--- config.mk ---
export PLATFORM = ihp-sg13g2
export DESIGN_NAME = qpu_exu_bjp_commit_flat
export DESIGN_NICKNAME = d
export VERILOG_FILES = /design/src/rtl/qpu_exu_bjp_commit_if.sv /design/src/rtl/qpu_exu_bjp_commit.sv /design/src/flat_wrapper.sv
export SDC_FILE = /design/constraint.sdc
export NUM_CORES = 1
export LEC_CHECK = 0
export ABC_AREA = 1
export BUFFER_PORTS_ARGS = -buffer_cell sg13g2_buf_2
export CORE_MARGIN = 22
export CORE_UTILIZATION = 59
export CTS_BUF_LIST = sg13g2_buf_8
export DETAILED_ROUTE_END_ITERATION = 10
export GPL_TIMING_DRIVEN = 0
export PLACE_DENSITY = 0.95
export SLEW_MARGIN = 0
export SYNTH_ARGS = -nofsm -noshare
export SYNTH_HDL_FRONTEND = slang
export SYNTH_SLANG_ARGS = --single-unit
--- constraint.sdc ---
create_clock -name clk -period 6.6 [get_ports clk]
set_input_delay 1.32 -clock clk [delete_from_list [all_inputs] [get_ports clk]]
set_output_delay 1.32 -clock clk [all_outputs]
set_load 0.005 [all_outputs]
--- src/rtl/qpu_exu_bjp_commit_if.sv ---
// qpu_exu_bjp_commit_if: commit, flush-redirect and predictor-update signals of the branch commit unit
interface qpu_exu_bjp_commit_if #(parameter int PC_W = 32);
  logic            cmt_i_valid;
  logic            cmt_i_ready;
  logic            cmt_i_prdt;
  logic            cmt_i_rslv;
  logic [PC_W-1:0] cmt_i_pc;
  logic [PC_W-1:0] cmt_i_imm;
  logic            flush_o_valid;
  logic            flush_o_ready;
  logic [PC_W-1:0] flush_o_pc;
  logic            upd_o_valid;
  logic [PC_W-1:0] upd_o_pc;
  logic            upd_o_taken;
  modport master (
    output cmt_i_valid, cmt_i_prdt, cmt_i_rslv, cmt_i_pc, cmt_i_imm, flush_o_ready,
    input  cmt_i_ready, flush_o_valid, flush_o_pc, upd_o_valid, upd_o_pc, upd_o_taken
  );
  modport slave (
    input  cmt_i_valid, cmt_i_prdt, cmt_i_rslv, cmt_i_pc, cmt_i_imm, flush_o_ready,
    output cmt_i_ready, flush_o_valid, flush_o_pc, upd_o_valid, upd_o_pc, upd_o_taken
  );
endinterface

--- src/rtl/qpu_exu_bjp_commit.sv ---
// qpu_exu_bjp_commit: branch commit, mispredict flush/redirect, predictor update and statistics
module qpu_exu_bjp_commit #(
  parameter int PC_W        = 32,
  parameter int INSTR_BYTES = 4,
  parameter int CNT_W       = 16
) (
  input  logic                    clk,
  input  logic                    rst,
  qpu_exu_bjp_commit_if.slave     bus,
  input  logic                    cnt_clr,
  output logic [CNT_W-1:0]        cnt_br,
  output logic [CNT_W-1:0]        cnt_mis
);
  typedef enum logic {IDLE, FLUSH} state_t;
  state_t            state_q, state_d;
  logic [PC_W-1:0]   flush_pc_q, flush_pc_d, upd_pc_q, upd_pc_d, target;
  logic              upd_valid_q, upd_valid_d, upd_taken_q, upd_taken_d, acc, mis;
  logic [CNT_W-1:0]  cnt_br_q, cnt_br_d, cnt_mis_q, cnt_mis_d;
  assign bus.cmt_i_ready   = state_q == IDLE;
  assign bus.flush_o_valid = state_q == FLUSH;
  assign bus.flush_o_pc    = flush_pc_q;
  assign bus.upd_o_valid   = upd_valid_q;
  assign bus.upd_o_pc      = upd_pc_q;
  assign bus.upd_o_taken   = upd_taken_q;
  assign cnt_br            = cnt_br_q;
  assign cnt_mis           = cnt_mis_q;
  // accept/mispredict decode, redirect target, next state, update pulse and saturating counters
  always_comb begin
    acc         = bus.cmt_i_valid && state_q == IDLE;
    mis         = bus.cmt_i_prdt ^ bus.cmt_i_rslv;
    target      = bus.cmt_i_pc + (bus.cmt_i_rslv ? bus.cmt_i_imm : PC_W'(INSTR_BYTES));
    state_d     = state_q == IDLE ? ((acc && mis) ? FLUSH : IDLE)
                                  : (bus.flush_o_ready ? IDLE : FLUSH);
    flush_pc_d  = (acc && mis) ? target : flush_pc_q;
    upd_valid_d = acc;
    upd_pc_d    = acc ? bus.cmt_i_pc : upd_pc_q;
    upd_taken_d = acc ? bus.cmt_i_rslv : upd_taken_q;
    cnt_br_d    = cnt_clr ? '0 : (acc && !(&cnt_br_q)) ? cnt_br_q + 1'b1 : cnt_br_q;
    cnt_mis_d   = cnt_clr ? '0 : (acc && mis && !(&cnt_mis_q)) ? cnt_mis_q + 1'b1 : cnt_mis_q;
  end
  // state registers, async-cleared so a pending redirect is dropped on reset
  always_ff @(posedge clk or posedge rst) begin
    if (rst) begin
      state_q     <= IDLE;
      flush_pc_q  <= '0;
      upd_valid_q <= 1'b0;
      upd_pc_q    <= '0;
      upd_taken_q <= 1'b0;
      cnt_br_q    <= '0;
      cnt_mis_q   <= '0;
    end else begin
      state_q     <= state_d;
      flush_pc_q  <= flush_pc_d;
      upd_valid_q <= upd_valid_d;
      upd_pc_q    <= upd_pc_d;
      upd_taken_q <= upd_taken_d;
      cnt_br_q    <= cnt_br_d;
      cnt_mis_q   <= cnt_mis_d;
    end
  end
endmodule

--- src/flat_wrapper.sv ---
// flat-port wrapper written by rule: the top's interface ports become plain ports
module qpu_exu_bjp_commit_flat 
#(
  parameter int PC_W        = 32,
  parameter int INSTR_BYTES = 4,
  parameter int CNT_W       = 16
)
  (clk, rst, cnt_clr, cnt_br, cnt_mis, bus_cmt_i_valid, bus_cmt_i_prdt, bus_cmt_i_rslv, bus_cmt_i_pc, bus_cmt_i_imm, bus_flush_o_ready, bus_cmt_i_ready, bus_flush_o_valid, bus_flush_o_pc, bus_upd_o_valid, bus_upd_o_pc, bus_upd_o_taken);
  qpu_exu_bjp_commit_if #(.PC_W(PC_W)) bus_i ();
  input  logic clk;
  input  logic rst;
  input  logic cnt_clr;
  output logic [CNT_W-1:0] cnt_br;
  output logic [CNT_W-1:0] cnt_mis;
  input wire logic [$bits(bus_i.cmt_i_valid)-1:0] bus_cmt_i_valid;
  input wire logic [$bits(bus_i.cmt_i_prdt)-1:0] bus_cmt_i_prdt;
  input wire logic [$bits(bus_i.cmt_i_rslv)-1:0] bus_cmt_i_rslv;
  input wire logic [$bits(bus_i.cmt_i_pc)-1:0] bus_cmt_i_pc;
  input wire logic [$bits(bus_i.cmt_i_imm)-1:0] bus_cmt_i_imm;
  input wire logic [$bits(bus_i.flush_o_ready)-1:0] bus_flush_o_ready;
  output wire logic [$bits(bus_i.cmt_i_ready)-1:0] bus_cmt_i_ready;
  output wire logic [$bits(bus_i.flush_o_valid)-1:0] bus_flush_o_valid;
  output wire logic [$bits(bus_i.flush_o_pc)-1:0] bus_flush_o_pc;
  output wire logic [$bits(bus_i.upd_o_valid)-1:0] bus_upd_o_valid;
  output wire logic [$bits(bus_i.upd_o_pc)-1:0] bus_upd_o_pc;
  output wire logic [$bits(bus_i.upd_o_taken)-1:0] bus_upd_o_taken;
  assign bus_i.cmt_i_valid = bus_cmt_i_valid;
  assign bus_i.cmt_i_prdt = bus_cmt_i_prdt;
  assign bus_i.cmt_i_rslv = bus_cmt_i_rslv;
  assign bus_i.cmt_i_pc = bus_cmt_i_pc;
  assign bus_i.cmt_i_imm = bus_cmt_i_imm;
  assign bus_i.flush_o_ready = bus_flush_o_ready;
  assign bus_cmt_i_ready = bus_i.cmt_i_ready;
  assign bus_flush_o_valid = bus_i.flush_o_valid;
  assign bus_flush_o_pc = bus_i.flush_o_pc;
  assign bus_upd_o_valid = bus_i.upd_o_valid;
  assign bus_upd_o_pc = bus_i.upd_o_pc;
  assign bus_upd_o_taken = bus_i.upd_o_taken;
  qpu_exu_bjp_commit #(.PC_W(PC_W), .INSTR_BYTES(INSTR_BYTES), .CNT_W(CNT_W)) u_core (.clk(clk), .rst(rst), .bus(bus_i), .cnt_clr(cnt_clr), .cnt_br(cnt_br), .cnt_mis(cnt_mis));
endmodule
--- ihp-sg13g2_excerpts/config.mk ---
# From ihp-sg13g2/config.mk (excerpt)
# A value set with ?= is a default, which the design's own settings replace.
export DONT_USE_CELLS += \
sg13g2_lgcp_1 \
sg13g2_sighold \
sg13g2_slgcp_1 \
sg13g2_dfrbp_2
export CORE_MARGIN ?= 17.5
export PLACE_DENSITY ?= 0.65
export MIN_ROUTING_LAYER    ?= Metal2
export MAX_ROUTING_LAYER    ?= Metal5
--- ihp-sg13g2_excerpts/tech.lef ---
# From ihp-sg13g2/lef/sg13g2_tech.lef (excerpt)
LAYER Metal1
  TYPE ROUTING ;
  DIRECTION HORIZONTAL ;
  PITCH 0.42 ;
  WIDTH 0.16 ;
END Metal1
LAYER Metal2
  TYPE ROUTING ;
  DIRECTION VERTICAL ;
  PITCH 0.48 ;
  WIDTH 0.20 ;
END Metal2
LAYER Metal3
  TYPE ROUTING ;
  DIRECTION HORIZONTAL ;
  PITCH 0.42 ;
  WIDTH 0.20 ;
END Metal3
LAYER Metal4
  TYPE ROUTING ;
  DIRECTION VERTICAL ;
  PITCH 0.48 ;
  WIDTH 0.20 ;
END Metal4
LAYER Metal5
  TYPE ROUTING ;
  DIRECTION HORIZONTAL ;
  PITCH 0.42 ;
  WIDTH 0.20 ;
END Metal5
# From ihp-sg13g2/lef/sg13g2_stdcell.lef (excerpt)
SITE CoreSite
  CLASS CORE ;
  SIZE 0.48 BY 3.78 ;
END CoreSite
--- ihp-sg13g2_excerpts/setRC.tcl ---
# From ihp-sg13g2/setRC.tcl (excerpt)
# kohm/um and pF/um, for estimates until the routed wires are extracted.
set_layer_rc -layer Metal2 -resistance 2.53519E-03 -capacitance 1.69121E-04
set_layer_rc -layer Metal3 -resistance 1.54329E-03 -capacitance 1.82832E-04
set_layer_rc -layer Metal4 -resistance 6.31424E-04 -capacitance 1.66454E-04
set_layer_rc -layer Metal5 -resistance 6.84051E-04 -capacitance 8.57431E-05
set_wire_rc -signal -resistance 2.07259E-03 -capacitance 1.73072E-04
set_wire_rc -clock -resistance 2.48603E-03 -capacitance 1.44812E-04
--- ihp-sg13g2_excerpts/cells.lib ---
/* Excerpt of the cell library that the flow read, with its values unchanged. Cells: for some kinds
   of gate, the type with the most instances after synthesis (run 1). Some cells of the worst setup
   path after layout (run 1) are included. Some of that path's arcs have their delay table, in full.
   The other tables are samples, cut to their first index points. Other cells, attributes and tables
   are omitted. */
/* ihp-sg13g2/lib/sg13g2_stdcell_typ_1p20V_25C.lib */
library (sg13g2_stdcell_typ_1p20V_25C) {
  delay_model : table_lookup;
  capacitive_load_unit (1,pf);
  leakage_power_unit : "1pW";
  time_unit : "1ns";
  voltage_unit : "1V";
  nom_temperature : 25;
  nom_voltage : 1.2;
  operating_conditions (sg13g2_stdcell_typ_1p20V_25C) {
    process : 1;
    temperature : 25;
    voltage : 1.2;
  }
  power_lut_template (POWER_7x7ds1) {
    variable_1 : input_transition_time;
    variable_2 : total_output_net_capacitance;
  }
  lu_table_template (TIMING_DELAY_7x7ds1) {
    variable_1 : input_net_transition;
    variable_2 : total_output_net_capacitance;
  }
  power_lut_template (passive_POWER_7x1ds1) {
    variable_1 : input_transition_time;
  }
  cell (sg13g2_buf_8) {
    area : 23.5872;
    pin (X) {
      direction : "output";
      function : "A";
      timing () {
        related_pin : "A";
        timing_sense : positive_unate;
        timing_type : combinational;
        cell_rise (TIMING_DELAY_7x7ds1) {
          index_1 ("0.0186, 0.0966, 0.174, 0.3294, 0.6408, 1.263, 2.5074");
          index_2 ("0.001, 0.1872, 0.312, 0.5184, 0.864, 1.44, 2.4");
          values ( \
            "0.0558704, 0.128711, 0.172578, 0.244419, 0.365035, 0.565099, 0.898737", \
            "0.0936785, 0.167695, 0.211413, 0.283443, 0.403843, 0.604508, 0.938082", \
            "0.118276, 0.194256, 0.23788, 0.309986, 0.430223, 0.630608, 0.964049", \
            "0.153844, 0.234287, 0.277558, 0.348997, 0.468887, 0.668695, 1.00243", \
            "0.202884, 0.292883, 0.335451, 0.406911, 0.526009, 0.725633, 1.05896", \
            "0.269509, 0.377137, 0.419155, 0.489546, 0.608051, 0.806617, 1.13888", \
            "0.359444, 0.487487, 0.536873, 0.606497, 0.725066, 0.923544, 1.25452" \
          );
        }
      }
    }
    pin (A) {
      direction : "input";
      capacitance : 0.00856578;
      rise_capacitance : 0.00870885;
      fall_capacitance : 0.00842272;
    }
  }
  cell (sg13g2_dfrbpq_1) {
    area : 48.9888;
    cell_leakage_power : 510.516;
    pin (Q) {
      direction : "output";
      function : "IQ";
    }
    pin (CLK) {
      direction : "input";
      capacitance : 0.00276968;
      rise_capacitance : 0.00296935;
      fall_capacitance : 0.00253673;
      internal_power () {
        rise_power (passive_POWER_7x1ds1) {
          index_1 ("0.0186, 0.0966");
          values ( \
            "0.0110468, 0.0106605" \
          );
        }
      }
    }
    pin (D) {
      direction : "input";
      capacitance : 0.00141962;
      rise_capacitance : 0.00140953;
      fall_capacitance : 0.00142972;
    }
    pin (RESET_B) {
      direction : "input";
      capacitance : 0.00508666;
      rise_capacitance : 0.00509659;
      fall_capacitance : 0.00507838;
    }
    ff (IQ,IQN) {
      clear : "RESET_B'";
      clocked_on : "CLK";
      next_state : "D";
    }
  }
  cell (sg13g2_inv_1) {
    area : 5.4432;
    cell_leakage_power : 63.0032;
    pin (Y) {
      direction : "output";
      function : "!(A)";
    }
    pin (A) {
      direction : "input";
      capacitance : 0.00286745;
      rise_capacitance : 0.0029192;
      fall_capacitance : 0.00281571;
    }
  }
  cell (sg13g2_nand2_2) {
    area : 10.8864;
    pin (Y) {
      direction : "output";
      function : "!(A*B)";
      timing () {
        related_pin : "A";
        timing_sense : negative_unate;
        timing_type : combinational;
        cell_fall (TIMING_DELAY_7x7ds1) {
          index_1 ("0.0186, 0.0966, 0.174, 0.3294, 0.6408, 1.263, 2.5074");
          index_2 ("0.001, 0.0468, 0.078, 0.1296, 0.216, 0.36, 0.6");
          values ( \
            "0.027759, 0.128487, 0.194985, 0.3049, 0.488909, 0.795165, 1.30555", \
            "0.0486642, 0.169885, 0.237191, 0.347275, 0.531201, 0.837848, 1.34838", \
            "0.0604594, 0.205843, 0.277278, 0.388975, 0.572965, 0.879277, 1.39052", \
            "0.0763355, 0.262417, 0.345925, 0.467489, 0.655471, 0.962134, 1.4726", \
            "0.099341, 0.346731, 0.452737, 0.598365, 0.809961, 1.12933, 1.64114", \
            "0.131764, 0.467953, 0.607116, 0.796369, 1.05556, 1.42464, 1.97195", \
            "0.178595, 0.631576, 0.82412, 1.07624, 1.41814, 1.88283, 2.53313" \
          );
        }
      }
    }
    pin (A) {
      direction : "input";
      capacitance : 0.00559162;
      rise_capacitance : 0.00568422;
      fall_capacitance : 0.00549903;
    }
    pin (B) {
      direction : "input";
      capacitance : 0.00571313;
      rise_capacitance : 0.00595231;
      fall_capacitance : 0.00547395;
    }
  }
  cell (sg13g2_nor2_1) {
    area : 7.2576;
    cell_leakage_power : 82.9235;
    pin (Y) {
      direction : "output";
      function : "!(A+B)";
      internal_power () {
        related_pin : "B";
        rise_power (POWER_7x7ds1) {
          index_1 ("0.0186, 0.0966, 0.174");
          index_2 ("0.001, 0.0234, 0.039");
          values ( \
            "0.00214703, 0.00254861, 0.00255102", \
            "0.00206685, 0.00230515, 0.00233929", \
            "0.00221496, 0.00228389, 0.00230219" \
          );
        }
      }
    }
    pin (A) {
      direction : "input";
      capacitance : 0.00304068;
      rise_capacitance : 0.00301218;
      fall_capacitance : 0.00306918;
    }
    pin (B) {
      direction : "input";
      capacitance : 0.00291906;
      rise_capacitance : 0.00299277;
      fall_capacitance : 0.00284534;
    }
  }
  cell (sg13g2_nor2b_1) {
    area : 9.072;
    pin (Y) {
      direction : "output";
      function : "!(A+!B_N)";
      timing () {
        related_pin : "B_N";
        timing_sense : positive_unate;
        timing_type : combinational;
        cell_rise (TIMING_DELAY_7x7ds1) {
          index_1 ("0.0186, 0.0966, 0.174, 0.3294, 0.6408, 1.263, 2.5074");
          index_2 ("0.001, 0.0234, 0.039, 0.0648, 0.108, 0.18, 0.3");
          values ( \
            "0.0718906, 0.203199, 0.292994, 0.441362, 0.689935, 1.10338, 1.79305", \
            "0.105429, 0.236985, 0.327056, 0.475574, 0.724119, 1.13847, 1.82787", \
            "0.126989, 0.258726, 0.348764, 0.49739, 0.746092, 1.15988, 1.85035", \
            "0.15766, 0.290193, 0.380441, 0.529099, 0.777586, 1.19165, 1.88131", \
            "0.199678, 0.335331, 0.425212, 0.574097, 0.822785, 1.23694, 1.92687", \
            "0.257633, 0.399417, 0.489182, 0.638048, 0.887326, 1.3009, 1.99071", \
            "0.33249, 0.488753, 0.578974, 0.728364, 0.977157, 1.39116, 2.08124" \
          );
        }
      }
    }
    pin (A) {
      direction : "input";
      capacitance : 0.00292348;
      rise_capacitance : 0.00299738;
      fall_capacitance : 0.00284958;
    }
    pin (B_N) {
      direction : "input";
      capacitance : 0.00226593;
      rise_capacitance : 0.00229613;
      fall_capacitance : 0.00223574;
    }
  }
}
Cells and area after synthesis (run 1), for the excerpt's cell types
{ "synth_cell_usage": {"columns": ["lib_cell", "n", "total_area_um2"], "rows": [
  ["dfrbpq_1", 99, 4849.9],
  ["inv_1", 93, 506.2],
  ["nor2_1", 90, 653.2],
  ["nand2_2", 38, 413.7],
  ["nor2b_1", 14, 127.0],
  ["buf_8", 1, 23.6],
  ["other types (30)", 365, 3597.9],
  ["all cells", 700, 10171.5]
]} }

Cell delays on the worst setup path of the routed design (run 1)
Loads are pin plus wire capacitance. Wire resistance can move a delay away from a plain table lookup.
{ "layout_launch": {"path_kind": "input -> register", "port_arrival_ns": 1.3200} }
{ "layout_arcs": {"columns": ["lib_cell", "pins", "edge_in_out", "wire_delay_in_ns", "in_slew_ns", "fanout", "output_load_pF", "cell_delay_ns", "t_out_ns"], "rows": [
  ["buf_16", "A->X", "rise->rise", 0.0004, 0.0008, 7, 0.0599, 0.0589, 1.3793],
  ["buf_8", "A->X", "rise->rise", 0.0004, 0.0271, 3, 0.0183, 0.0667, 1.4464],
  ["buf_1", "A->X", "rise->rise", 0.0001, 0.0227, 8, 0.0408, 0.1652, 1.6118],
  ["buf_2", "A->X", "rise->rise", 0.0010, 0.1713, 3, 0.0210, 0.1484, 1.7612],
  ["buf_1", "A->X", "rise->rise", 0.0001, 0.0569, 8, 0.0461, 0.1945, 1.9558],
  ["a21oi_1", "A1->Y", "rise->fall", 0.0005, 0.1926, 2, 0.0088, 0.1352, 2.0915],
  ["nor2_1", "A->Y", "fall->rise", 0.0000, 0.0950, 3, 0.0102, 0.1217, 2.2132],
  ["nor2b_1", "B_N->Y", "rise->rise", 0.0001, 0.1036, 1, 0.0034, 0.1217, 2.3350],
  ["nand2_1", "B->Y", "rise->fall", 0.0000, 0.0575, 1, 0.0070, 0.0739, 2.4089],
  ["nand2_2", "A->Y", "fall->rise", 0.0000, 0.0536, 2, 0.0094, 0.0429, 2.4519],
  ["nand2_1", "A->Y", "rise->fall", 0.0000, 0.0420, 1, 0.0062, 0.0601, 2.5120],
  ["nand2_2", "A->Y", "fall->rise", 0.0000, 0.0493, 2, 0.0137, 0.0486, 2.5607],
  ["[9 not listed]", null, null, null, null, null, null, null, null],
  ["nand2_2", "A->Y", "fall->rise", 0.0001, 0.0570, 2, 0.0122, 0.0487, 3.0888],
  ["nand2_1", "A->Y", "rise->fall", 0.0001, 0.0467, 1, 0.0066, 0.0636, 3.1525],
  ["nand2_2", "A->Y", "fall->rise", 0.0001, 0.0535, 2, 0.0112, 0.0458, 3.1983],
  ["nand2_1", "A->Y", "rise->fall", 0.0001, 0.0470, 1, 0.0069, 0.0651, 3.2635],
  ["nand2_2", "A->Y", "fall->rise", 0.0001, 0.0539, 2, 0.0117, 0.0469, 3.3105],
  ["nand3_1", "A->Y", "rise->fall", 0.0001, 0.0470, 1, 0.0052, 0.0794, 3.3900],
  ["nand2_1", "A->Y", "fall->rise", 0.0000, 0.0794, 2, 0.0148, 0.0887, 3.4788],
  ["nand2_2", "A->Y", "rise->fall", 0.0001, 0.0776, 2, 0.0093, 0.0647, 3.5436],
  ["nand2_1", "A->Y", "fall->rise", 0.0001, 0.0483, 1, 0.0075, 0.0516, 3.5952],
  ["nand2_2", "A->Y", "rise->fall", 0.0001, 0.0581, 1, 0.0033, 0.0440, 3.6393],
  ["nor2b_1", "B_N->Y", "fall->fall", 0.0000, 0.0354, 1, 0.0061, 0.0784, 3.7178],
  ["nor2b_2", "A->Y", "fall->rise", 0.0000, 0.0323, 1, 0.0042, 0.0441, 3.7619]
]} }
{ "layout_path_end": {"arrival_ns": 3.7619, "t_required_ns": 6.7068, "path_slack_ns": 2.9449} }

==> results of run 1 <==
-- registers in the layout (all words and copies together), names as in the netlist --
signal,flops
u_core.bus.upd_o_valid,1
u_core.bus.flush_o_valid,1
u_core.cnt_mis,16
u_core.bus.flush_o_pc,32
u_core.bus.upd_o_pc,32
u_core.cnt_br,16
u_core.bus.upd_o_taken,1
-- kinds of logic (layout without fill, tap and decap cells) --
logic type	after synthesis	after routing	synth area share, %
muxes	14	14	2.50
xor gates and xnor gates	21	21	3.00
AOI/OAI and AO/OA	110	110	10.0
and+or+nand+nor	336	336	28.6
buffers and inverters	120	358	8.15
DFF	99	99	47.7
-- placed cells by master (no fill, tap or decap), types with 18 or more instances in the layout --
cell and n:
nand2_1 84, nor2_1 90, a21oi_1 52, nor3_1 41
dfrbpq_1 99, nand3_1 24, buf_1 57, o21ai_1 53
nand2_2 38, buf_2 169, inv_1 106, buf_8 18
-- final cells by class --
cell class / instances / area (µm²) / share of cell area (%)
flip-flops and latches: 99 / 4850 / 38.9
multi-input cells: 481 / 4490 / 36.1
repair buffers: 208 / 1810 / 14.6
inverters: 96 / 539 / 4.33
clock buffers: 17 / 401 / 3.22
plain buffers: 24 / 290 / 2.33
clock inverters: 13 / 70.8 / 0.568
-- stage by stage --
step                      worst slack (ns)  instance area [µm²]  instances  hold WS, ns  power (mW)
after global routing                  2.61                12500        938        0.305        1.64
after detailed placement              2.75                12000        908        0.282        1.24
final                                 2.94                12500        938        0.289        1.58
after global placement                2.70                11700        868        0.276        1.23
after CTS                             2.97                12500        938        0.293        1.59
after floorplan                       3.27                10200        700        0.275        1.10
-- routing by layer --
metal,global-route usage (%),vias up
Metal1,-,2791
Metal2,26.2,2391
Metal3,16.3,122
Metal4,0.384,0
Metal5,0,-
-- worst max-delay path by stage --
stage,slack (ns),depth (start not counted),start,end
2_1_floorplan,3.27,35,bus_cmt_i_rslv,u_core.bus.flush_o_pc[31]$_DFFE_PP0P_
3_3_place_gp,2.70,2,rst,u_core.bus.upd_o_pc[15]$_DFFE_PP0P_
3_5_place_dp,2.75,17,bus_cmt_i_rslv,u_core.bus.flush_o_pc[15]$_DFFE_PP0P_
4_1_cts,2.97,17,bus_cmt_i_rslv,u_core.bus.flush_o_pc[19]$_DFFE_PP0P_
5_1_grt,2.61,33,bus_cmt_i_rslv,u_core.bus.flush_o_pc[31]$_DFFE_PP0P_
6_report,2.94,33,bus_cmt_i_rslv,u_core.bus.flush_o_pc[31]$_DFFE_PP0P_
-- power by group --
group | switching [mW] | internal, mW
sequential | 0.0327 | 0.929
clock | 0.155 | 0.194
combinational | 0.143 | 0.127
total | 0.330 | 1.25
-- worst register-to-register path: stages (launching register included) --
cell	delay, ns
dfrbpq_1	0.17
inv_1	0.06
nand2_1	0.06
buf_1	0.12
buf_1	0.18
a21oi_1	0.22
nand2_1	0.11
nor2_1	0.13
nand2_1	0.07
inv_1	0.07
nand2_1	0.05
inv_1	0.06
nand2_1	0.07
nor2_1	0.14
inv_1	0.08
nor4_1	0.26
nand2_1	0.13
a221oi_1	0.14
==> flow_metrics.py, run 1 <==
metrics = {
    "yosys": {
        "netlist_instances": 700,
        "syn_nets": 771,
        "avgSynthCellArea_um2": 14.5,
        "synth_seq_cells": 99,
        "synth_common_cells": "dfrbpq_1 (99), inv_1 (93), nor2_1 (90), nand2_1 (84), o21ai_1 (53)",
        "yosysMostFrequentCell": "dfrbpq_1",
        "synth_ff_type": "dfrbpq_1",
        "ys_seq_area_share_pct": 47.7,
        "synthTopCellsByArea": "dfrbpq_1 (48%), nor2_1 (6.4%), nand2_1 (6.0%), inv_1 (5.0%), o21ai_1 (4.7%)",
        "synth_top_area_share_pct": 47.7,
        "synthDistinctLibCells": 36,
        "synthesis.area_mm2": 0.0102,
        "yosysTopAreaCell": "dfrbpq_1",
        "synth_warnings": 1,
    },
    "clock_network": {
        "clock-sinks": 99,
        "path_clk_slew_ns": 0.03,
        "cts_buffers": 17,
        "cts_max_path_buffers": 2,
        "root_buffer": "buf_8",
        "cts_tree": "done",
        "h-tree-depth": 4,
        "clk_latency_ns": 0.23,
        "post_cts_resized": 0,
        "cts_setup_buffers": 0,
        "cts_hold_buf": 0,
    },
    "worst_setup_path": {
        "critPathLaunchType": "input port",
        "r2r_cells": 17,
        "cp.arrival_ns": 3.76,
        "cp_max_fo": 8,
        "critPathKind": "input port to register",
        "r2r_setup_slack_ns": 4.36,
        "crit_family": "simple AND/OR/NAND/NOR gates",
        "cp.required_ns": 6.71,
        "worst_path_largest_cell_delay_ns": 0.19,
        "cpMostUsedCell": "nand2_2",
        "r2r-start": "u_core.bus.flush_o_valid$_DFF_PP0_",
        "path_buf_inv": 5,
        "cp-end-kind": "register",
        "crit_slowest_cell": "buf_1",
        "r2r-end": "u_core.cnt_br[14]$_DFFE_PP0P_",
    },
    "detailed_routing": {
        "drtIter0Drc": 259,
        "metal2_length_um": 12500,
        "vias_per_cell": 5.65,
        "wl_metal4_um": 727,
        "vias": 5304,
        "ant_nets": 0,
        "dr.pass1.iters": 4,
        "dr.max_layer_used": "Metal4",
        "routedWlPerCell_um": 25.3,
        "totalWireLength_um": 23700,
        "drc_errors": 0,
        "route.metal3.wl_um": 10500,
    },
    "sta": {
        "max_freq_mhz": 274,
        "worst_pin_slew_ns": 0.311,
        "maxSlewViolCount": 0,
        "period_share_pct": 55.4,
        "rsz0062_at_grt": "false",
        "setup_viol": 0,
        "fin_setup_tns_ns": 0,
        "finalHoldViolations": 0,
        "clock_skew_ns": 0.00292,
        "drv_fanout": 1,
        "slew-limit-headroom_pct": 87.6,
        "min_period_ns": 3.66,
    },
    "power": {
        "vdd_drop_max_uv": 3740,
        "powerDensity_mw_per_mm2": 127,
        "p_leak_nw": 354,
    },
    "final_layout": {
        "diodes": 0,
        "fillers": 788,
        "fin_nets": 998,
        "drive_gt1_share_pct": 26.9,
        "utilization_pct": 74.0,
        "area_delta_synth_final_pct": 22.5,
    },
    "place": {
        "hpwl_um": 19600,
        "gp_congestion": 0.579,
        "numPortBuffers": 168,
    },
    "die": {
        "well_tap_count": 0,
        "core_mm2": 0.0168,
        "die_h_um": 175,
        "start_util_pct": 60.4,
        "die_x_um": 175,
        "boundaryPins": 171,
        "std_cell_rows": 34,
        "die_area_mm2": 0.0307,
    },
    "global_routing": {
        "antenna_found_initial": 0,
        "overflow": 0,
        "first_global_vias": 5347,
        "grt_use_total_pct": 10.4,
        "grt_pass1_wl_um": 36100,
        "grt_max_degree": 17,
    },
    "hold_path": {
        "worstHoldPathCells": 2,
        "holdCritPathClass": "register to register",
        "whs_endpoint": "u_core.bus.flush_o_pc[1]$_DFFE_PP0P_",
        "hp-start": "u_core.bus.flush_o_pc[1]$_DFFE_PP0P_",
    },
    "outcome": {
        "violations": "max-fanout violations",
        "status": "finished with violations",
    },
    "run": {
        "drv_cap": 0,
    },
}
No activity file was read; power rests on OpenSTA's default activity.
==> inputs of run 2 (changes only) <==
--- a/config.mk
+++ b/config.mk
@@ -5,14 +5,14 @@
 export SDC_FILE = /design/constraint.sdc
 export NUM_CORES = 1
 export LEC_CHECK = 0
-export ABC_AREA = 1
+export ABC_AREA = 0
 export BUFFER_PORTS_ARGS = -buffer_cell sg13g2_buf_2
 export CORE_MARGIN = 22
-export CORE_UTILIZATION = 59
+export CORE_UTILIZATION = 57
 export CTS_BUF_LIST = sg13g2_buf_8
 export DETAILED_ROUTE_END_ITERATION = 10
 export GPL_TIMING_DRIVEN = 0
-export PLACE_DENSITY = 0.95
+export PLACE_DENSITY = 0.93
 export SLEW_MARGIN = 0
 export SYNTH_ARGS = -nofsm -noshare
 export SYNTH_HDL_FRONTEND = slang
==> constraint.sdc (replaced) <==
create_clock -name clk -period 3.5 [get_ports clk]
set_input_delay 0.7 -clock clk [delete_from_list [all_inputs] [get_ports clk]]
set_output_delay 0.7 -clock clk [all_outputs]
set_load 0.005 [all_outputs]
==> flow_metrics.py, run 2 <==
metrics = {
    "sta": {
        "maxSlewViolCount": 0,
        "setup_viol": 0,
        "slew-limit-headroom_pct": 86.2,
        "worst_pin_slew_ns": 0.345,
        "finalHoldViolations": 0,
        "period_share_pct": 91.0,
        "drv_fanout": 1,
        "clock_skew_ns": 0.0141,
        "min_period_ns": 3.18,
        "max_freq_mhz": 314,
        "rsz0062_at_grt": "false",
    },
    "die": {
        "boundaryPins": 171,
        "die_area_mm2": 0.0365,
        "well_tap_count": 0,
        "die_h_um": 191,
        "die_x_um": 191,
        "std_cell_rows": 38,
        "start_util_pct": 58.4,
        "core_mm2": 0.0211,
    },
    "final_layout": {
        "mostFrequentLayoutCells": "buf_2 (145), nand2_1 (120), o21ai_1 (109)",
        "fin_nets": 1126,
        "area_delta_synth_final_pct": 17.2,
        "diodes": 0,
        "design_area_mm2": 0.0144,
        "final_cell_count_no_fill": 1066,
        "utilization_pct": 68.4,
        "drive_gt1_share_pct": 18.6,
        "final_common_cell": "buf_2",
    },
    "clock_network": {
        "clock-sinks": 99,
        "path_clk_slew_ns": 0.04,
        "cts_setup_buffers": 0,
        "cts_tree": "done",
        "cts_max_path_buffers": 2,
        "cts_buffers": 17,
        "h-tree-depth": 4,
        "root_buffer": "buf_8",
        "clk_latency_ns": 0.24,
    },
    "yosys": {
        "synth_warnings": 1,
        "yosysMostFrequentCell": "nand2_1",
        "yosysTopAreaCell": "dfrbpq_1",
        "avgSynthCellArea_um2": 14.6,
        "synth_top_area_share_pct": 39.4,
        "synthesis.area_mm2": 0.0123,
        "ys_seq_area_share_pct": 39.4,
        "synth_common_cells": "nand2_1 (120), o21ai_1 (109), dfrbpq_1 (99), nor2_1 (75), xnor2_1 (52)",
        "synthDistinctLibCells": 37,
        "synthTopCellsByArea": "dfrbpq_1 (39%), o21ai_1 (8.0%), nand2_1 (7.1%), xnor2_1 (6.1%), nor2_1 (4.4%)",
        "synth_ff_type": "dfrbpq_1",
        "synth_seq_cells": 99,
        "netlist_instances": 844,
        "syn_nets": 915,
    },
    "worst_setup_path": {
        "r2r-start": "u_core.bus.flush_o_valid$_DFF_PP0_",
        "cpMostUsedCell": "buf_1",
        "critPathKind": "input port to register",
        "worstPathCellList": "buf_8 -> buf_8 -> buf_1 -> buf_4 -> buf_2 -> buf_1 -> buf_2 -> buf_8 -> buf_1 -> buf_1 -> buf_2 -> buf_1 -> buf_1 -> buf_1 -> buf_2 -> nand2_1 -> xor2_1 -> xnor2_1 -> o21ai_1",
        "crit_slowest_cell": "buf_1",
        "cp_max_fo": 8,
        "cp.arrival_ns": 3.29,
        "critPathLaunchType": "input port",
        "worst_path_largest_cell_delay_ns": 0.20,
        "cp-end-kind": "register",
        "cp.required_ns": 3.61,
        "crit_start": "bus_cmt_i_rslv",
    },
    "detailed_routing": {
        "drc_errors": 0,
        "ant_nets": 0,
        "dr.pass1.iters": 5,
        "totalWireLength_um": 30100,
        "drtIter0Drc": 767,
        "routedWlPerCell_um": 28.2,
        "vias_per_cell": 6.34,
        "vias": 6762,
    },
    "place": {
        "dp_cells": 1036,
        "dpl_cell_area_mm2": 0.0139,
        "numPortBuffers": 134,
        "gp_congestion": 0.570,
        "hpwl_um": 24400,
    },
    "power": {
        "powerDensity_mw_per_mm2": 221,
        "finalPower_mw": 3.18,
        "p_leak_nw": 513,
        "vdd_drop_max_uv": 4210,
    },
    "hold_path": {
        "holdCritPathClass": "register to register",
        "hp-start": "u_core.bus.flush_o_pc[23]$_DFFE_PP0P_",
    },
    "global_routing": {
        "antenna_found_initial": 0,
        "overflow": 0,
        "grt_max_degree": 17,
        "grt_use_total_pct": 11.0,
        "first_global_vias": 6451,
        "grt_pass1_wl_um": 45500,
    },
    "outcome": {
        "violations": "max-fanout violations",
        "status": "finished with violations",
    },
    "run": {
        "drv_cap": 0,
    },
}
-- run 2: power by group --
part	switching, mW	internal [mW]
combinational	0.346	0.308
clock	0.301	0.366
sequential	0.0695	1.79
total	0.716	2.47
-- run 2: what timing repair did --
action / CTS / global route
hold buffers: 0 / 0
endpoints found under the setup margin: 9 / 15
pin swaps: 0 / 0
resized for setup: 1 / 4
-- run 2: worst paths after layout --
check                      cells past startpoint                                    end  slack, ns
min in group asynchronous                      4          u_core.cnt_mis[5]$_DFFE_PP0P_       0.95
hold / removal                                 2  u_core.bus.flush_o_pc[23]$_DFFE_PP0P_       0.28
max in group asynchronous                      6    u_core.bus.upd_o_pc[16]$_DFFE_PP0P_       1.80
setup reg to reg                              13         u_core.cnt_mis[14]$_DFFE_PP0P_       1.24
setup / recovery                              19   u_core.bus.flush_o_pc[9]$_DFFE_PP0P_       0.32
hold reg to reg                                2  u_core.bus.flush_o_pc[23]$_DFFE_PP0P_       0.28
-- run 2: layer usage --
layer,wire length (µm),up-vias,global-route usage [%]
Metal4,1730,0,0.234
Metal3,13300,295,16.7
Metal2,15100,3116,28.5
Metal1,-,3351,-
Metal5,0,-,0
-- run 2: metrics by stage --
| step | hold WS (ns) | setup TNS [ns] | worst slack [ns] |
|---|---|---|---|
| after floorplan | 0.270 | 0 | 0.780 |
| after global placement | 0.271 | 0 | 0.222 |
| after detailed placement | 0.276 | -3.99 | -0.308 |
| after CTS | 0.285 | 0 | 0.0112 |
| after global routing | 0.299 | 0 | 0.0730 |
| final | 0.282 | 0 | 0.316 |
-- run 2: layout make-up --
class	instances	area, µm²
Buffer	77	835
Clock buffer	17	401
Clock inverter	13	70.8
Fill cell	1007	6670
Inverter	30	169
Multi-Input combinational cell	638	6460
Sequential cell	99	4850
Timing Repair Buffer	192	1650
-- run 2: critical path: cells and delay by family --
family          cells  cell delay (ns)
xor+xnor            2             0.23
buf+inv            15             2.17
compound gates      1             0.11
simple gates        1             0.09
-- run 2: kinds of logic (layout without fill, tap and decap cells) --
kind of cell    Yosys count  count (layout)  share of synthesized area [%]
buf+inv                 107             329                           8.15
compound gates          196             196                           15.7
xor+xnor                 89              89                           10.5
mux                      26              26                           3.85
simple gates            327             327                           22.4
flops                    99              99                           39.4
==> inputs of run 3 (changes only) <==
==> constraint.sdc (replaced) <==
create_clock -name clk -period 3.3 [get_ports clk]
set_input_delay 0.66 -clock clk [delete_from_list [all_inputs] [get_ports clk]]
set_output_delay 0.66 -clock clk [all_outputs]
set_load 0.005 [all_outputs]
==> flow_metrics.py, run 3 (synthesized netlist as in run 2, its figures left out) <==
metrics = {
    "die": {
        "die_area_mm2": 0.0365,
        "boundaryPins": 171,
        "die_x_um": 191,
        "die_h_um": 191,
        "start_util_pct": 58.4,
        "well_tap_count": 0,
        "std_cell_rows": 38,
        "core_mm2": 0.0211,
    },
    "final_layout": {
        "final_cell_count_no_fill": 1066,
        "drive_gt1_share_pct": 18.8,
        "area_delta_synth_final_pct": 17.2,
        "fin_nets": 1126,
        "final-seq-area_mm2": 0.00485,
        "fillers": 1008,
        "mostFrequentLayoutCells": "buf_2 (147), nand2_1 (120), o21ai_1 (109)",
        "multiInputGateArea_mm2": 0.00646,
        "final_common_cell": "buf_2",
        "diodes": 0,
        "utilization_pct": 68.4,
    },
    "sta": {
        "clock_skew_ns": 0.0137,
        "setup_viol": 0,
        "min_period_ns": 3.10,
        "maxSlewViolCount": 0,
        "slew-limit-headroom_pct": 86.5,
        "fin_setup_tns_ns": 0,
        "drv_fanout": 1,
        "finalHoldViolations": 0,
        "worst_pin_slew_ns": 0.339,
        "period_share_pct": 93.9,
        "max_freq_mhz": 323,
        "rsz0062_at_grt": "false",
    },
    "clock_network": {
        "cts_tree": "done",
        "root_buffer": "buf_8",
        "clk_latency_ns": 0.24,
        "clock-sinks": 99,
        "path_clk_slew_ns": 0.03,
        "cts_setup_buffers": 0,
        "cts_buffers": 17,
        "h-tree-depth": 4,
        "cts_max_path_buffers": 2,
        "cts_hold_buf": 0,
    },
    "detailed_routing": {
        "route.metal3.wl_um": 13200,
        "dr.pass1.iters": 5,
        "metal2_length_um": 15100,
        "ant_nets": 0,
        "totalWireLength_um": 30100,
        "vias_per_cell": 6.32,
        "drtIter0Drc": 707,
        "vias": 6733,
        "routedWlPerCell_um": 28.2,
        "wl_metal4_um": 1780,
        "drc_errors": 0,
        "dr.max_layer_used": "Metal4",
    },
    "power": {
        "p_switching_mw": 0.756,
        "pwr-share-comb_pct": 20.6,
        "internal-power_mw": 2.61,
        "p_clk_share_pct": 20.9,
        "seq_power_share_pct": 58.5,
        "switching_share_pct": 22.4,
        "p_leak_nw": 513,
        "powerDensity_mw_per_mm2": 234,
        "finalPower_mw": 3.37,
        "vdd_drop_max_uv": 4460,
    },
    "worst_setup_path": {
        "crit_family": "compound AO/OA/AOI/OAI gates",
        "cp_max_fo": 8,
        "cp.required_ns": 3.41,
        "critPathLaunchType": "input port",
        "critPathKind": "input port to register",
        "crit_slowest_cell": "a221oi_1",
        "cp.arrival_ns": 3.21,
        "cpMostUsedCell": "a221oi_1",
        "worst_path_largest_cell_delay_ns": 0.33,
        "r2r_setup_slack_ns": 1.05,
        "worstPathCellList": "buf_2 -> buf_1 -> buf_1 -> a21o_1 -> a221oi_1 -> nor4_1 -> o21ai_1 -> a21oi_1 -> a221oi_1 -> o21ai_1 -> a22oi_1 -> buf_8 -> a21oi_1 -> a22oi_1 -> nand4_1 -> a221oi_1 -> a21o_1 -> nand4_1",
        "path_buf_inv": 4,
        "cp-end-kind": "register",
    },
    "global_routing": {
        "grt_max_degree": 17,
        "grt_pass1_wl_um": 45500,
        "overflow": 0,
        "first_global_vias": 6455,
        "grt_use_total_pct": 11.0,
        "antenna_found_initial": 0,
    },
    "place": {
        "hpwl_um": 24400,
        "numPortBuffers": 134,
        "dp_cells": 1036,
        "gp_congestion": 0.570,
    },
    "hold_path": {
        "holdCritPathClass": "register to register",
    },
    "outcome": {
        "violations": "max-fanout violations",
        "status": "finished with violations",
    },
    "run": {
        "drv_cap": 0,
    },
}
## run 3: what timing repair did
action                                  in CTS  in global routing
endpoints found under the setup margin      15                 16
pin swaps                                    0                  1
hold endpoints to repair                     0                  0
cloned                                       0                  0
gates resized for setup                      4                  3
## run 3: worst paths after layout
kind | cells past startpoint | start | to
min | 2 | u_core.bus.flush_o_pc[23]$_DFFE_PP0P_ | u_core.bus.flush_o_pc[23]$_DFFE_PP0P_
max | 18 | bus_cmt_i_imm[13] | u_core.bus.flush_o_pc[31]$_DFFE_PP0P_
min reg2reg | 2 | u_core.bus.flush_o_pc[23]$_DFFE_PP0P_ | u_core.bus.flush_o_pc[23]$_DFFE_PP0P_
max in group asynchronous | 6 | rst | u_core.bus.upd_o_pc[16]$_DFFE_PP0P_
max reg2reg | 13 | u_core.bus.flush_o_valid$_DFF_PP0_ | u_core.cnt_mis[14]$_DFFE_PP0P_
min in group asynchronous | 4 | rst | u_core.cnt_mis[5]$_DFFE_PP0P_
## run 3: power by group through the flow
stage | clock [mW] | sequential (mW) | combinational, mW
global route | 0.758 | 1.99 | 0.769
floorplan | 0 | 1.99 | 0.366
finish | 0.705 | 1.97 | 0.694
global placement | 0 | 1.99 | 0.655
CTS | 0.716 | 1.97 | 0.699
detailed placement | 0 | 1.99 | 0.694
## run 3: metal layers
layer,up-vias,GRT usage (%)
Metal2,3090,28.5
Metal4,0,0.234
Metal3,291,16.7
Metal5,-,0
Metal1,3352,-
## run 3: cell type report
class / instances / share of cell area [%]
multi-input cells: 638 / 44.7
flip-flops and latches: 99 / 33.6
repair buffers: 192 / 11.4
inverters: 30 / 1.17
clock inverters: 13 / 0.490
plain buffers: 77 / 5.78
clock buffers: 17 / 2.78
## run 3: worst reg2reg max path: stages, from the launching register on
cell	delay [ns]
dfrbpq_1	0.18
inv_1	0.06
nand2_1	0.12
buf_1	0.18
inv_1	0.21
nand2_1	0.22
a21oi_1	0.24
and2_1	0.14
buf_1	0.12
nor2b_1	0.23
and3_1	0.20
nand2_1	0.07
xor2_1	0.11
nor2_1	0.05
## run 3: stage by stage
stage	cell area, µm²	hold slack (ns)	setup WS (ns)
2_1_floorplan	12300	0.270	0.620
3_3_place_gp	13500	0.271	0.0622
3_5_place_dp	13900	0.276	-0.468
4_1_cts	14400	0.285	0.0340
5_1_grt	14400	0.299	0.00237
6_report	14400	0.282	0.202
